**src/rtl/dds_param_ctrl.sv**
```systemverilog
// ---------------------------------------------------------------------------
// dds_param_ctrl
//
// Front-panel configuration controller for the DDS signal generator.
// Four raw push-buttons are synchronised, debounced and turned into one-cycle
// press events. An edit-field state machine (WAVE -> FREQ -> AMP) applies
// those events to the live waveform parameters. cfg_upd tells the DDS core
// and the display block to reload.
//
// Ports:
//   clk        in   1   system clock, the only clock
//   rst        in   1   synchronous reset, active-high
//   key        in   4   raw buttons, active-low, asynchronous
//                       [0]=mode [1]=up [2]=down [3]=step
//   wave_sel   out  2   0 sine, 1 square, 2 triangle, 3 sawtooth
//   wave_freq  out  20  output frequency in Hz, FREQ_MIN..FREQ_MAX
//   wave_a     out  2   amplitude code 0..3
//   edit_field out  2   0 WAVE, 1 FREQ, 2 AMP (display cursor)
//   step_idx   out  3   frequency step exponent 0..5, step = 10^step_idx
//   cfg_upd    out  1   one-cycle pulse when wave_sel/wave_freq/wave_a change
//
// Optional feature (macro DDS_KEY_AUTO_REPEAT_EN):
//   Holding up or down issues a synthetic press REP_DLY cycles after the
//   real press, then one every REP_PER cycles until the key is released.
//   Without the macro every physical press yields exactly one event.
//
// Latency: a clean raw falling edge updates the outputs DEB_CNT+3 edges later
// (2 sync flops, DEB_CNT-1 stable samples, press pulse register, output
// register).
// ---------------------------------------------------------------------------
module dds_param_ctrl #(
  parameter int DEB_CNT  = 1_000_000,
  parameter int FREQ_MIN = 1,
  parameter int FREQ_MAX = 999_999,
  parameter int FREQ_RST = 1000,
  parameter int REP_DLY  = 25_000_000,
  parameter int REP_PER  = 5_000_000
) (
  input  logic        clk,
  input  logic        rst,
  input  logic [3:0]  key,
  output logic [1:0]  wave_sel,
  output logic [19:0] wave_freq,
  output logic [1:0]  wave_a,
  output logic [1:0]  edit_field,
  output logic [2:0]  step_idx,
  output logic        cfg_upd
);

  localparam int          DEB_W = $clog2(DEB_CNT + 1);
  localparam logic [20:0] FMAX  = 21'(FREQ_MAX);
  localparam logic [20:0] FMIN  = 21'(FREQ_MIN);
  localparam logic [19:0] FRST  = 20'(FREQ_RST);

  typedef enum logic [1:0] {
    F_WAVE = 2'd0,
    F_FREQ = 2'd1,
    F_AMP  = 2'd2
  } field_e;

  // Key bit positions
  localparam int K_MODE = 0;
  localparam int K_UP   = 1;
  localparam int K_DOWN = 2;
  localparam int K_STEP = 3;

  // -------------------------------------------------------------------------
  // Input synchronisers (idle level of an active-low key is 1)
  // -------------------------------------------------------------------------
  logic [3:0] r_sync1;
  logic [3:0] r_sync2;

  // NOTE: clocked state is always assigned with <= so every flop samples the
  // pre-edge value of its neighbours, regardless of statement order.
  always_ff @(posedge clk) begin
    if (rst) begin
      r_sync1 <= '1;
      r_sync2 <= '1;
    end else begin
      r_sync1 <= key;
      r_sync2 <= r_sync1;
    end
  end

  // -------------------------------------------------------------------------
  // Debounce: the counter tracks how long the synced level has disagreed
  // with the debounced level; the DEB_CNT-1'th consecutive disagreeing sample
  // flips the debounced level.
  // -------------------------------------------------------------------------
  logic [DEB_W-1:0] r_deb_cnt [4];
  logic [3:0]       r_deb;
  logic [3:0]       r_deb_d;
  logic [3:0]       r_press;

  // NOTE: the four counters are individual flops, not a RAM, so each element
  // is cleared by the reset loop; a real memory array would be left unreset.
  always_ff @(posedge clk) begin
    if (rst) begin
      for (int i = 0; i < 4; i++) r_deb_cnt[i] <= '0;
      r_deb <= '1;
    end else begin
      for (int i = 0; i < 4; i++) begin
        if (r_sync2[i] != r_deb[i]) begin
          if (int'(r_deb_cnt[i]) + 1 >= DEB_CNT - 1) begin
            r_deb[i]     <= r_sync2[i];
            r_deb_cnt[i] <= '0;
          end else begin
            r_deb_cnt[i] <= r_deb_cnt[i] + DEB_W'(1);
          end
        end else begin
          r_deb_cnt[i] <= '0;
        end
      end
    end
  end

  // Press = debounced 1->0, registered as a one-cycle pulse.
  always_ff @(posedge clk) begin
    if (rst) begin
      r_deb_d <= '1;
      r_press <= '0;
    end else begin
      r_deb_d <= r_deb;
      r_press <= r_deb_d & ~r_deb;
    end
  end

  // -------------------------------------------------------------------------
  // Event source: real presses, optionally merged with auto-repeat pulses
  // -------------------------------------------------------------------------
  logic [3:0] w_evt;

`ifdef DDS_KEY_AUTO_REPEAT_EN
  localparam int HOLD_MAX = (REP_DLY > REP_PER) ? REP_DLY : REP_PER;
  localparam int HOLD_W   = $clog2(HOLD_MAX + 1);

  logic [HOLD_W-1:0] r_hold_cnt;
  logic              r_hold_act;   // a hold of up/down is being timed
  logic              r_hold_dn;    // 0: holding up, 1: holding down
  logic              r_hold_per;   // 0: waiting REP_DLY, 1: repeating at REP_PER
  logic [3:0]        r_rep;
  logic              w_hold_lvl;
  logic [HOLD_W-1:0] w_hold_nxt;
  int                w_hold_lim;

  assign w_hold_lvl = r_hold_dn ? r_deb[K_DOWN] : r_deb[K_UP];
  assign w_hold_nxt = r_hold_cnt + HOLD_W'(1);
  assign w_hold_lim = r_hold_per ? REP_PER : REP_DLY;

  // The press edge loads the counter with 1 (the press cycle itself counts)
  // while a repeat edge loads 0, so both phases fire on reaching their limit
  // and the synthetic events land exactly REP_DLY / REP_PER cycles apart.
  always_ff @(posedge clk) begin
    if (rst) begin
      r_hold_cnt <= '0;
      r_hold_act <= 1'b0;
      r_hold_dn  <= 1'b0;
      r_hold_per <= 1'b0;
      r_rep      <= '0;
    end else begin
      r_rep <= '0;
      if (r_press[K_UP] || r_press[K_DOWN]) begin
        r_hold_act <= 1'b1;
        r_hold_dn  <= ~r_press[K_UP];
        r_hold_per <= 1'b0;
        r_hold_cnt <= HOLD_W'(1);
      end else if (r_hold_act) begin
        if (w_hold_lvl) begin
          r_hold_act <= 1'b0;
          r_hold_cnt <= '0;
        end else if (r_press[K_MODE]) begin
          // Mode during a hold restarts the initial delay.
          r_hold_per <= 1'b0;
          r_hold_cnt <= '0;
        end else if (int'(w_hold_nxt) >= w_hold_lim) begin
          r_rep      <= r_hold_dn ? 4'b0100 : 4'b0010;
          r_hold_per <= 1'b1;
          r_hold_cnt <= '0;
        end else begin
          r_hold_cnt <= w_hold_nxt;
        end
      end
    end
  end

  assign w_evt = r_press | r_rep;
`else
  logic w_unused_rep;

  assign w_unused_rep = REP_DLY[0] ^ REP_PER[0];
  assign w_evt        = r_press;
`endif

  // Priority mode > step > up > down; lower events in the same cycle drop.
  logic w_mode;
  logic w_step;
  logic w_up;
  logic w_down;

  assign w_mode = w_evt[K_MODE];
  assign w_step = w_evt[K_STEP] & ~w_mode;
  assign w_up   = w_evt[K_UP]   & ~w_mode & ~w_evt[K_STEP];
  assign w_down = w_evt[K_DOWN] & ~w_mode & ~w_evt[K_STEP] & ~w_evt[K_UP];

  // -------------------------------------------------------------------------
  // Edit-field FSM and parameter registers
  // -------------------------------------------------------------------------
  field_e      r_field;
  logic [1:0]  r_sel;
  logic [19:0] r_freq;
  logic [1:0]  r_a;
  logic [2:0]  r_step;
  logic        r_upd;

  field_e      w_field_nxt;
  logic [1:0]  w_sel_nxt;
  logic [19:0] w_freq_nxt;
  logic [1:0]  w_a_nxt;
  logic [2:0]  w_step_nxt;
  logic        w_upd_nxt;
  logic [20:0] w_step_val;
  logic [20:0] w_sum;
  logic [20:0] w_diff;

  function automatic logic [20:0] pow10(input logic [2:0] idx);
    case (idx)
      3'd0:    pow10 = 21'd1;
      3'd1:    pow10 = 21'd10;
      3'd2:    pow10 = 21'd100;
      3'd3:    pow10 = 21'd1000;
      3'd4:    pow10 = 21'd10000;
      3'd5:    pow10 = 21'd100000;
      default: pow10 = 21'd1;
    endcase
  endfunction

  // 21-bit arithmetic: the sum cannot wrap, and a negative difference shows
  // up as bit 20 set, so both saturations are plain compares.
  assign w_step_val = pow10(r_step);
  assign w_sum      = {1'b0, r_freq} + w_step_val;
  assign w_diff     = {1'b0, r_freq} - w_step_val;

  always_ff @(posedge clk) begin
    if (rst) r_field <= F_WAVE;
    else     r_field <= w_field_nxt;
  end

  // NOTE: every output of this block gets a default before any branch, so no
  // path leaves a value unassigned and no latch is inferred.
  always_comb begin
    w_field_nxt = r_field;
    w_sel_nxt   = r_sel;
    w_freq_nxt  = r_freq;
    w_a_nxt     = r_a;
    w_step_nxt  = r_step;

    if (w_mode) begin
      case (r_field)
        F_WAVE:  w_field_nxt = F_FREQ;
        F_FREQ:  w_field_nxt = F_AMP;
        default: w_field_nxt = F_WAVE;
      endcase
    end else begin
      case (r_field)
        F_WAVE: begin
          if (w_up)        w_sel_nxt = r_sel + 2'd1;
          else if (w_down) w_sel_nxt = r_sel - 2'd1;
        end
        F_FREQ: begin
          if (w_step) begin
            w_step_nxt = (r_step >= 3'd5) ? 3'd0 : r_step + 3'd1;
          end else if (w_up) begin
            w_freq_nxt = (w_sum > FMAX) ? FMAX[19:0] : w_sum[19:0];
          end else if (w_down) begin
            w_freq_nxt = (w_diff[20] || (w_diff < FMIN)) ? FMIN[19:0] : w_diff[19:0];
          end
        end
        F_AMP: begin
          if (w_up && (r_a != 2'd3))        w_a_nxt = r_a + 2'd1;
          else if (w_down && (r_a != 2'd0)) w_a_nxt = r_a - 2'd1;
        end
        default: w_field_nxt = F_WAVE;
      endcase
    end

    w_upd_nxt = (w_sel_nxt != r_sel) || (w_freq_nxt != r_freq) || (w_a_nxt != r_a);
  end

  always_ff @(posedge clk) begin
    if (rst) begin
      r_sel  <= 2'd0;
      r_freq <= FRST;
      r_a    <= 2'd0;
      r_step <= 3'd0;
      r_upd  <= 1'b0;
    end else begin
      r_sel  <= w_sel_nxt;
      r_freq <= w_freq_nxt;
      r_a    <= w_a_nxt;
      r_step <= w_step_nxt;
      r_upd  <= w_upd_nxt;
    end
  end

  assign wave_sel   = r_sel;
  assign wave_freq  = r_freq;
  assign wave_a     = r_a;
  assign edit_field = r_field;
  assign step_idx   = r_step;
  assign cfg_upd    = r_upd;

endmodule

```
**config.mk**
```make
export PLATFORM = ihp-sg13g2
export DESIGN_NAME = dds_param_ctrl
export DESIGN_NICKNAME = d
export VERILOG_FILES = /design/src/rtl/dds_param_ctrl.sv
export SDC_FILE = /design/constraint.sdc
export NUM_CORES = 1
export LEC_CHECK = 0
export BUFFER_PORTS_ARGS = -buffer_cell sg13g2_buf_2
export CORE_MARGIN = 20
export CORE_UTILIZATION = 45
export CTS_CLUSTER_SIZE = 7
export DETAILED_ROUTE_END_ITERATION = 7
export PLACE_DENSITY = 0.6
export SLEW_MARGIN = 10
export SYNTH_ARGS = -nofsm -noshare
export SYNTH_HDL_FRONTEND = slang
export SYNTH_SLANG_ARGS = --single-unit
```
**constraint.sdc**
```tcl
create_clock -name clk -period 3.3 [get_ports clk]
set_input_delay 0.825 -clock clk [delete_from_list [all_inputs] [get_ports clk]]
set_output_delay 0.825 -clock clk [all_outputs]
set_load 0.1 [all_outputs]
```
**ihp-sg13g2_excerpts/config.mk**
```make
# Some lines of ihp-sg13g2/config.mk
# The design's config.mk overrides what is set with ?=.
export DONT_USE_CELLS += \
sg13g2_lgcp_1 \
sg13g2_sighold \
sg13g2_slgcp_1 \
sg13g2_dfrbp_2
export IO_PLACER_V ?= Metal2
export IO_PLACER_H ?= Metal3
export CORE_MARGIN ?= 17.5
export PLACE_DENSITY ?= 0.65
export MIN_ROUTING_LAYER    ?= Metal2
export MAX_ROUTING_LAYER    ?= Metal5
```
**ihp-sg13g2_excerpts/tech.lef**
```lef
# Some lines of ihp-sg13g2/lef/sg13g2_tech.lef
LAYER Metal1
  TYPE ROUTING ;
  DIRECTION HORIZONTAL ;
  PITCH 0.42 ;
  WIDTH 0.16 ;
END Metal1
LAYER Metal2
  TYPE ROUTING ;
  DIRECTION VERTICAL ;
  PITCH 0.48 ;
  WIDTH 0.20 ;
END Metal2
LAYER Metal3
  TYPE ROUTING ;
  DIRECTION HORIZONTAL ;
  PITCH 0.42 ;
  WIDTH 0.20 ;
END Metal3
LAYER Metal4
  TYPE ROUTING ;
  DIRECTION VERTICAL ;
  PITCH 0.48 ;
  WIDTH 0.20 ;
END Metal4
LAYER Metal5
  TYPE ROUTING ;
  DIRECTION HORIZONTAL ;
  PITCH 0.42 ;
  WIDTH 0.20 ;
END Metal5
# Some lines of ihp-sg13g2/lef/sg13g2_stdcell.lef
SITE CoreSite
  CLASS CORE ;
  SIZE 0.48 BY 3.78 ;
END CoreSite
```
**ihp-sg13g2_excerpts/setRC.tcl**
```tcl
# Some lines of ihp-sg13g2/setRC.tcl
# Resistance in kohm and capacitance in pF, per um of wire. Final timing uses extracted values instead.
set_layer_rc -layer Metal2 -resistance 2.53519E-03 -capacitance 1.69121E-04
set_layer_rc -layer Metal3 -resistance 1.54329E-03 -capacitance 1.82832E-04
set_layer_rc -layer Metal4 -resistance 6.31424E-04 -capacitance 1.66454E-04
set_layer_rc -layer Metal5 -resistance 6.84051E-04 -capacitance 8.57431E-05
set_wire_rc -signal -resistance 2.07259E-03 -capacitance 1.73072E-04
set_wire_rc -clock -resistance 2.48603E-03 -capacitance 1.44812E-04
```
**ihp-sg13g2_excerpts/cells.lib**
```liberty
/* Parts of the Liberty data used for synthesis and timing (excerpt, values as in the source).
   Cells: for some kinds of gate, the type with the most total area after synthesis of run 1. It
   also covers part of the worst setup path after synthesis of run 1. Some of that path's arcs have
   their delay table, with only the index points near the path's slews and loads. Where several
   tables fit an arc's edges, the slowest sets its delay; tables that set no delay on this path are
   left out. Other cells, attributes and tables are omitted. */
/* ihp-sg13g2/lib/sg13g2_stdcell_typ_1p20V_25C.lib */
library (sg13g2_stdcell_typ_1p20V_25C) {
  delay_model : table_lookup;
  capacitive_load_unit (1,pf);
  leakage_power_unit : "1pW";
  time_unit : "1ns";
  voltage_unit : "1V";
  input_threshold_pct_fall : 50;
  input_threshold_pct_rise : 50;
  nom_temperature : 25;
  nom_voltage : 1.2;
  output_threshold_pct_fall : 50;
  output_threshold_pct_rise : 50;
  slew_lower_threshold_pct_fall : 20;
  slew_lower_threshold_pct_rise : 20;
  slew_upper_threshold_pct_fall : 80;
  slew_upper_threshold_pct_rise : 80;
  operating_conditions (sg13g2_stdcell_typ_1p20V_25C) {
    process : 1;
    temperature : 25;
    voltage : 1.2;
  }
  lu_table_template (TIMING_DELAY_7x7ds1) {
    variable_1 : input_net_transition;
    variable_2 : total_output_net_capacitance;
  }
  cell (sg13g2_and3_1) {
    area : 12.7008;
    pin (X) {
      direction : "output";
      function : "(A*B*C)";
      timing () {
        related_pin : "C";
        timing_sense : positive_unate;
        timing_type : combinational;
        cell_rise (TIMING_DELAY_7x7ds1) {
          index_1 ("0.0186, 0.0966");
          index_2 ("0.001, 0.0234");
          values ( \
            "0.102966, 0.178324", \
            "0.132, 0.208011" \
          );
        }
      }
    }
    pin (A) {
      direction : "input";
      capacitance : 0.00253572;
    }
    pin (B) {
      direction : "input";
      capacitance : 0.00251441;
    }
    pin (C) {
      direction : "input";
      capacitance : 0.00252248;
    }
  }
  cell (sg13g2_dfrbpq_1) {
    area : 48.9888;
    cell_leakage_power : 510.516;
    pin (Q) {
      direction : "output";
      function : "IQ";
    }
    pin (CLK) {
      direction : "input";
      capacitance : 0.00276968;
    }
    pin (D) {
      direction : "input";
      capacitance : 0.00141962;
    }
    pin (RESET_B) {
      direction : "input";
      capacitance : 0.00508666;
    }
    ff (IQ,IQN) {
      clear : "RESET_B'";
      clocked_on : "CLK";
      next_state : "D";
    }
  }
  cell (sg13g2_mux2_1) {
    area : 18.144;
    pin (X) {
      direction : "output";
      function : "(!S*A0)+(S*A1)";
      timing () {
        related_pin : "S";
        timing_sense : negative_unate;
        timing_type : combinational;
        when : "(A0 * !A1)";
        cell_fall (TIMING_DELAY_7x7ds1) {
          index_1 ("0.0966, 0.174");
          index_2 ("0.001, 0.0234");
          values ( \
            "0.171992, 0.237997", \
            "0.193266, 0.259153" \
          );
        }
      }
    }
    pin (A0) {
      direction : "input";
      capacitance : 0.00278055;
    }
    pin (A1) {
      direction : "input";
      capacitance : 0.00288461;
    }
    pin (S) {
      direction : "input";
      capacitance : 0.00505031;
    }
  }
  cell (sg13g2_nand4_1) {
    area : 10.8864;
    pin (Y) {
      direction : "output";
      function : "!(A*B*C*D)";
      timing () {
        related_pin : "D";
        timing_sense : negative_unate;
        timing_type : combinational;
        cell_fall (TIMING_DELAY_7x7ds1) {
          index_1 ("0.0966, 0.174, 0.3294");
          index_2 ("0.001, 0.0234");
          values ( \
            "0.108794, 0.289985", \
            "0.1265, 0.313436", \
            "0.15249, 0.354015" \
          );
        }
      }
    }
    pin (A) {
      direction : "input";
      capacitance : 0.00287103;
    }
    pin (B) {
      direction : "input";
      capacitance : 0.00301034;
    }
    pin (C) {
      direction : "input";
      capacitance : 0.00302907;
    }
    pin (D) {
      direction : "input";
      capacitance : 0.00299934;
    }
  }
  cell (sg13g2_nor2_1) {
    area : 7.2576;
    cell_leakage_power : 82.9235;
    pin (Y) {
      direction : "output";
      function : "!(A+B)";
    }
    pin (A) {
      direction : "input";
      capacitance : 0.00304068;
    }
    pin (B) {
      direction : "input";
      capacitance : 0.00291906;
    }
  }
  cell (sg13g2_nor2b_2) {
    area : 12.7008;
    pin (Y) {
      direction : "output";
      function : "!(A+!B_N)";
      timing () {
        related_pin : "A";
        timing_sense : negative_unate;
        timing_type : combinational;
        cell_fall (TIMING_DELAY_7x7ds1) {
          index_1 ("0.0186, 0.0966, 0.174");
          index_2 ("0.001, 0.0468");
          values ( \
            "0.0200522, 0.0762119", \
            "0.0392955, 0.122412", \
            "0.0494213, 0.157155" \
          );
        }
      }
    }
    pin (A) {
      direction : "input";
      capacitance : 0.00567165;
    }
    pin (B_N) {
      direction : "input";
      capacitance : 0.00268047;
    }
  }
  cell (sg13g2_xnor2_1) {
    area : 14.5152;
    cell_leakage_power : 194.767;
    pin (Y) {
      direction : "output";
      function : "!(A^B)";
    }
    pin (A) {
      direction : "input";
      capacitance : 0.00562179;
    }
    pin (B) {
      direction : "input";
      capacitance : 0.00508831;
    }
  }
}
```
# Cells and area after synthesis of run 1, for the excerpt's cell types
# synth_cells_by_type
cell_type	n	total_area_um2
dfrbpq_1	130	6368.5
nor2_1	188	1364.4
xnor2_1	72	1045.1
and3_1	16	203.2
mux2_1	11	199.6
nand4_1	18	196.0
nor2b_2	1	12.7
other types (29)	824	7906.0
total	1260	17295.5

# Cell delays on the worst setup path before layout of run 1
# No wires, ideal clock.
# synth_launch
path_kind	flip-flop to flip-flop
launch_clk_at_ns	0.0000
# synth_path_arcs
cell_type	pins	edges	input_slew_ns	load_cap_pF	arc_delay_ns	out_arrival_ns
dfrbpq_1	CLK to Q	rise to rise	0.0000	0.1196	0.4794	0.4794
buf_16	A to X	rise to rise	0.4890	0.0443	0.1886	0.6680
nor2b_2	A to Y	rise to fall	0.0452	0.0026	0.0289	0.6969
buf_2	A to X	fall to fall	0.0340	0.0172	0.0901	0.7870
a221oi_1	B2 to Y	fall to rise	0.0396	0.0148	0.2381	1.0251
nand4_1	D to Y	rise to fall	0.2511	0.0036	0.1614	1.1866
buf_4	A to X	fall to fall	0.0917	0.0161	0.1081	1.2946
and3_1	A to X	fall to fall	0.0297	0.0083	0.0840	1.3786
a21oi_1	A2 to Y	fall to rise	0.0385	0.0082	0.1047	1.4833
mux2_1	S to X	rise to fall	0.0993	0.0084	0.1946	1.6780
or3_1	A to X	fall to fall	0.0509	0.0022	0.1483	1.8262
buf_1	A to X	fall to fall	0.0322	0.0117	0.0850	1.9112
a21oi_1	A2 to Y	fall to rise	0.0460	0.0057	0.0929	2.0042
and3_1	C to X	rise to rise	0.0832	0.0027	0.1326	2.1368
buf_2	A to X	rise to rise	0.0324	0.0139	0.0826	2.2194
nor2_2	A to Y	rise to fall	0.0406	0.0126	0.0472	2.2666
buf_4	A to X	fall to fall	0.0367	0.0300	0.0913	2.3578
a221oi_1	B2 to Y	fall to rise	0.0380	0.0031	0.1336	2.4915
nand4_1	C to Y	rise to fall	0.1097	0.0031	0.1253	2.6168
a22oi_1	A1 to Y	fall to rise	0.0799	0.0033	0.0900	2.7067
o21ai_1	B1 to Y	rise to fall	0.0688	0.0014	0.0460	2.7527
# synth_path_end
t_arrival_ns	2.7527
required_ns	3.1744
setup_slack_ns	0.4218

==> flow_metrics.tcl, run 1 <==
set metrics [dict create \
    min_path_type "reg2reg" \
    finalSetupViolCount 0 \
    max-vdd-ir-drop_mv 3.992 \
    nFillCells 2320 \
    post_cts_hold_buffer_count 0 \
    port_buffers 35 \
    vias_per_cell 6.184 \
    yosys.cell_types.count 36 \
    drtPass1Iterations 5 \
    cts_sinks 130 \
    design.portCount 36 \
    worst_ep_arrival_time_ns 3.32 \
    report.final.slew_viol_count 0 \
    num_vias 9239 \
    run_status "complete, but fails checks" \
    path_class "reg2reg" \
    antenna_cells_inserted 0 \
    finClkSkew_ns 0.01219 \
    grt_start_max_net_pins 17 \
    synthesis.instances 1260 \
    end_kind "flop" \
    p_per_area_nw_per_um2 208.7 \
    antenna_violations_before_repair 0 \
    dr.first_iter.drc_count 520 \
    die_y_um 236.1 \
    failed_checks "max-fanout violations" \
    weighted_congestion_at_the_end_of_routability_driven_global_placement 0.5190 \
    clkTransAtPathRegs_ns 0.03 \
    tritoncts.num_buffers 49 \
    period_minus_slack_ns 3.068 \
    timing.max_slew.rel_slack_pct 76.04 \
    fmax_ghz 0.3260 \
    cts_root_buf "sg13g2_buf_8" \
    r2r-end "cfg_upd$_SDFF_PP0_" \
    hold_slack_final_ns 0.2549 \
    grt_pass1_vias 9381 \
    whs_endpoint "r_press[3]$_SDFF_PP0_" \
    tritoncts "done" \
    grt_first_pass_wirelength_um 60240 \
    overflow 0 \
    remaining_drc_errors 0 \
    design.die.area_um2 55720 \
    worst_slew_pin_slew_ns 0.6008 \
    timing.reg2reg.worst_path_depth 18 \
    num_rows 51 \
    worst_skew_late_latency_ns 0.38 \
    finalWorstSetupSlack_ns 0.2322 \
    min_delay_path_depth 2 \
    commonest_cells_after_routing_fill_and_taps_aside "sg13g2_nor2_1, sg13g2_tiehi, sg13g2_dfrbpq_1, sg13g2_nand2_1" \
    timing.final.crit_share_pct 92.96 \
    drt-total-wl_um 37880 \
    stdcell_count 1494 \
    endpoints_failing_hold 0 \
    synth_seq_cells 130 \
    final.setup.tns_ns 0 \
    critical_path.startpoint_type "flop" \
    placeableCoreArea_um2 37750 \
    final_common_cell "sg13g2_nor2_1" \
    ant_nets 0 \
    max_cap_viol_count 0 \
    yosysSeqAreaShare_pct 36.82 \
    total_leakage_power_nw 1176 \
    yosysTopAreaCell "sg13g2_dfrbpq_1" \
    well_tap_count 0 \
    place_ws_ns 0.09328 \
    effective_utilization_at_floorplan_pct 45.81 \
    layout-drive-gt1-share_pct 7.564 \
    fanout_violations 1 \
    detail_route.wl_per_cell_um 25.35 \
    post_synth_instance_area_um2 17300 \
    avgSynthCellArea_um2 13.73 \
    crit_required_ns 3.55 \
    width_of_the_die_um 236.1 \
    warnings_synthesis 1 \
    synth.top_cell.area_share_pct 36.82 \
    worst_hold_startpoint "r_deb_d[3]$_SDFF_PP1_" \
    nets 1500 \
    area_growth_syn_to_layout_pct 15.69 \
    clk_path_buf_depth 3 \
    total_routing_usage_gr_pct 9.198 \
    dp_hpwl_um 29910 \
    path_max_fanout 8 \
    placed_cells_incl_taps 1432 \
    h-tree-depth 5 \
    setup.reg_to_reg.worst_slack_ns 0.23 \
    r2r_path_start "step_idx[0]$_SDFFE_PP0P_" \
    synth.area.top_cells "sg13g2_dfrbpq_1, sg13g2_nor2_1, sg13g2_xnor2_1" \
]
==> flip-flops by register name, summed over array words and instances (netlist names) <==
signal and cells:
r_deb 4, r_sync2 4, step_idx 3, r_press 4
wave_a 2, cfg_upd 1, r_deb_d 4, wave_freq 20
r_sync1 4, wave_sel 2, edit_field 2, r_deb_cnt 80
==> per-layer routing <==
layer   vias to the layer above  GRT usage (%)  wire length, um  share of wire, %
Metal5                        -              0               84              0.22
Metal4                       11         0.6778             2379               6.3
Metal3                      314          14.89            16910                45
Metal2                     4178          22.03            18500                49
Metal1                     4736              -                -                 -
==> cells by family (layout without fill, tap and decap cells) <==
group	Yosys count	after routing	share of synthesized area [%]
and+or+nand+nor	593	593	29.78
AOI/OAI and AO/OA	262	262	15.66
buffers and inverters	154	259	7.396
DFF	130	130	36.82
xor gates and xnor gates	109	109	9.148
muxes	11	11	1.154
other	1	130	0.04196
==> where the power goes <==
| group | internal, W | switching, W |
|---|---|---|
| Sequential | 0.00211 | 0.00000177 |
| Clock | 0.00144 | 0.000593 |
| Combinational | 0.00000669 | 0.0000292 |
==> worst max-delay path, stage by stage, from the launching register on <==
cell,delay (ns)
sg13g2_dfrbpq_2,0.23
sg13g2_buf_8,0.10
sg13g2_buf_1,0.10
sg13g2_a21o_1,0.13
sg13g2_a221oi_1,0.20
sg13g2_nand4_1,0.30
sg13g2_and3_2,0.21
sg13g2_a21oi_1,0.13
sg13g2_mux2_2,0.24
sg13g2_or3_1,0.20
sg13g2_nor3_1,0.12
sg13g2_a21o_1,0.18
sg13g2_nor2_2,0.06
sg13g2_buf_4,0.10
sg13g2_buf_1,0.11
sg13g2_a221oi_1,0.18
sg13g2_nand4_1,0.19
sg13g2_a22oi_1,0.12
sg13g2_o21ai_1,0.05
==> synth_stat cells (all sizes together) <==
| master | n |
|---|---|
| nand2b | 31 |
| a21oi | 77 |
| a22oi | 31 |
| xor2 | 37 |
| nand3b | 5 |
| dfrbpq | 130 |
| a221oi | 33 |
| a21o | 19 |
| nand2 | 109 |
| nor3 | 44 |
| or2 | 28 |
| o21ai | 102 |
| and4 | 13 |
| xnor2 | 72 |
| or3 | 14 |
| nand3 | 52 |
| inv | 56 |
| tiehi | 1 |
| or4 | 6 |
| and3 | 16 |
| and2 | 32 |
| buf | 98 |
| mux2 | 11 |
| nor2 | 190 |
| nor4 | 16 |
| nand4 | 18 |
| nor2b | 19 |
==> how the worst max path moves through the flow <==
stage | to | start | cells after the start | slack (ns)
detailed placement | cfg_upd$_SDFF_PP0_ | step_idx[2]$_SDFFE_PP0P_ | 17 | 0.09
global placement | cfg_upd$_SDFF_PP0_ | step_idx[2]$_SDFFE_PP0P_ | 17 | 0.18
finish | cfg_upd$_SDFF_PP0_ | step_idx[0]$_SDFFE_PP0P_ | 18 | 0.23
CTS | cfg_upd$_SDFF_PP0_ | step_idx[2]$_SDFFE_PP0P_ | 17 | 0.08
global route | cfg_upd$_SDFF_PP0_ | wave_freq[6]$_SDFF_PP1_ | 17 | -0.001
floorplan | cfg_upd$_SDFF_PP0_ | step_idx[2]$_SDFFE_PP0P_ | 20 | 0.42
==> stage by stage <==
step                      area [um2]  utilization, %  power (W)
after floorplan                18230               -   0.002152
after global placement         18380           48.68   0.002161
after detailed placement       18380           48.68   0.002161
after CTS                      19890           52.69   0.004212
after global routing           20010           53.00   0.004303
final                          20010           53.00   0.004177
==> cell type report <==
type / instances / area [um2] / area share, %
clock buffers: 49 / 1504 / 7.517
clock inverters: 2 / 10.89 / 0.05440
inverters: 56 / 306.6 / 1.532
multi-input cells: 975 / 9647 / 48.21
flip-flops and latches: 130 / 6370 / 31.83
tie cells: 130 / 943.5 / 4.715
repair buffers: 152 / 1228 / 6.138
==> repair_timing <==
item                       in CTS  in global routing
setup buffers                   0                 11
setup endpoints to repair       0                  5
resized for setup               0                  6
Power figures use the tool's default switching activity.
==> inputs of run 2 (changes only) <==
- PLACE_DENSITY: 0.6 -> not set
==> flow_metrics.tcl, run 2 (synthesized netlist as in run 1, its figures left out) <==
set metrics [dict create \
    drtPass1Iterations 5 \
    worst_slew_pin_slew_ns 0.6304 \
    antenna_cells_inserted 0 \
    final_common_cell "sg13g2_nor2_1" \
    report.final.slew_viol_count 0 \
    vias_per_cell 6.203 \
    cts_sinks 130 \
    min_path_type "reg2reg" \
    commonest_cells_after_routing_fill_and_taps_aside "sg13g2_nor2_1, sg13g2_dfrbpq_1, sg13g2_tiehi, sg13g2_nand2_1, sg13g2_buf_1" \
    effective_utilization_at_floorplan_pct 45.81 \
    timing.reg2reg.worst_path_depth 16 \
    p_int_w 0.003550 \
    h-tree-depth 5 \
    cpPeakStageDelay_ns 0.30 \
    hold_slack_final_ns 0.2504 \
    tritoncts.num_buffers 49 \
    seq_power_share_pct 50.8 \
    worst_ep_arrival_time_ns 3.32 \
    antenna_violations_before_repair 0 \
    path_class "reg2reg" \
    period_minus_slack_ns 3.080 \
    dr.first_iter.drc_count 632 \
    critical_path.n_buffers_inverters 2 \
    end_kind "flop" \
    post-layout-total-power_w 0.004156 \
    design.portCount 36 \
    grt_first_pass_wirelength_um 58480 \
    timing.max_slew.rel_slack_pct 74.86 \
    nFillCells 2212 \
    power.share.combinational_pct 0.9 \
    sw_frac_of_total_pct 14.54 \
    overflow 0 \
    post_cts_hold_buffer_count 0 \
    run_status "complete, but fails checks" \
    finalSetupViolCount 0 \
    num_rows 51 \
    drt-total-wl_um 37120 \
    fanout_violations 1 \
    weighted_congestion_at_the_end_of_routability_driven_global_placement 0.5520 \
    max_flop_register "r_deb_cnt" \
    path_max_fanout 8 \
    total_routing_usage_gr_pct 8.928 \
    grt_start_max_net_pins 17 \
    unrepaired_setup_endpoints_after_global_routing "false" \
    critical_path.startpoint_type "flop" \
    min_delay_path_depth 2 \
    fmax_ghz 0.3247 \
    critPathTopFamily "simple AND/OR/NAND/NOR gates" \
    ant_nets 0 \
    die_y_um 236.1 \
    design.die.area_um2 55720 \
    finalWorstSetupSlack_ns 0.2200 \
    well_tap_count 0 \
    tritoncts "done" \
    width_of_the_die_um 236.1 \
    layout-drive-gt1-share_pct 7.124 \
    total_leakage_power_nw 1197 \
    p_sw_w 0.0006045 \
    cts_root_buf "sg13g2_buf_8" \
    stages_on_worst_setup_path 16 \
    failed_checks "max-fanout violations" \
    placeableCoreArea_um2 37750 \
    crit_required_ns 3.54 \
    clk_path_buf_depth 3 \
    final.setup.tns_ns 0 \
    timing.final.crit_share_pct 93.33 \
    nets 1494 \
    largest_register_ff_count 80 \
    detailed_place.area_um2 18370 \
    max_cap_viol_count 0 \
    clkTransAtPathRegs_ns 0.03 \
    remaining_drc_errors 0 \
    endpoints_failing_hold 0 \
    finClkSkew_ns 0.01392 \
    max-vdd-ir-drop_mv 2.523 \
    dp_hpwl_um 29300 \
    p_per_area_nw_per_um2 208.1 \
    area_growth_syn_to_layout_pct 15.47 \
    detail_route.wl_per_cell_um 24.95 \
    grt_pass1_vias 9123 \
    crit_path_cell_trace "buf_1 > nand3b_1 > a21o_1 > and3_1 > nand3_1 > a21oi_1 > mux2_1 > or3_1 > a21oi_1 > a22oi_1 > buf_1 > nand2b_1 > nand3_1 > and4_1 > and4_1 > o21ai_1" \
    multiInputGateArea_um2 9674 \
    port_buffers 35 \
    timing.critical_path.slowest_stage_cell "sg13g2_nand3_1" \
    place_ws_ns 0.2297 \
    num_vias 9230 \
    worst_skew_late_latency_ns 0.37 \
    post-route-cell-area_um2 19970 \
    clock_power_share_pct 48.4 \
    layout.area.seq_um2 6369 \
]
## run 2: layout make-up
| type | instances | area share (%) |
|---|---|---|
| multi-input combinational | 975 | 48.44 |
| sequential | 130 | 31.89 |
| clock buffer | 49 | 7.531 |
| timing repair buffer | 146 | 5.832 |
| tie | 130 | 4.724 |
| inverter | 56 | 1.535 |
| clock inverter | 2 | 0.05451 |
## run 2: power by group through the flow
stage	Sequential [W]	Combinational, W	Clock [W]
global placement	0.00213	0.0000347	0
CTS	0.00211	0.0000349	0.00205
detailed placement	0.00213	0.0000348	0
global route	0.00211	0.0000436	0.00213
floorplan	0.00213	0.0000263	0
finish	0.00211	0.0000364	0.00201
## run 2: final timing paths
path	startpoint	to	slack [ns]
worst min-delay path	r_deb_d[2]$_SDFF_PP1_	r_press[2]$_SDFF_PP0_	0.25
worst max-delay path	step_idx[2]$_SDFFE_PP0P_	cfg_upd$_SDFF_PP0_	0.22
worst max register to register	step_idx[2]$_SDFFE_PP0P_	cfg_upd$_SDFF_PP0_	0.22
worst min register to register	r_deb_d[2]$_SDFF_PP1_	r_press[2]$_SDFF_PP0_	0.25
## run 2: metal layers
metal / global-route usage (%) / wire length (um)
Metal5: 0 / 56
Metal4: 0.2207 / 2249
Metal3: 14.04 / 16380
Metal2: 22.35 / 18440
## run 2: stage by stage
step                instances  util (%)
finish                   1488     52.90
global route             1488     52.90
CTS                      1483     52.67
detailed placement       1432     48.66
global placement         1432     48.66
floorplan                1389         -
## run 2: worst min-delay path, delay by kind of cell, from the launching register on
| family | cells | cell delay, ns |
|---|---|---|
| and+or+nand+nor | 1 | 0.03 |
| DFF | 1 | 0.16 |
| buffers and inverters | 1 | 0.03 |
## run 2: repair_timing
| item | in CTS | in global routing |
|---|---|---|
| setup buffers | 0 | 5 |
| endpoints found under the hold margin | 0 | 0 |
| gates resized for setup | 0 | 5 |
| setup endpoints to repair | 0 | 3 |
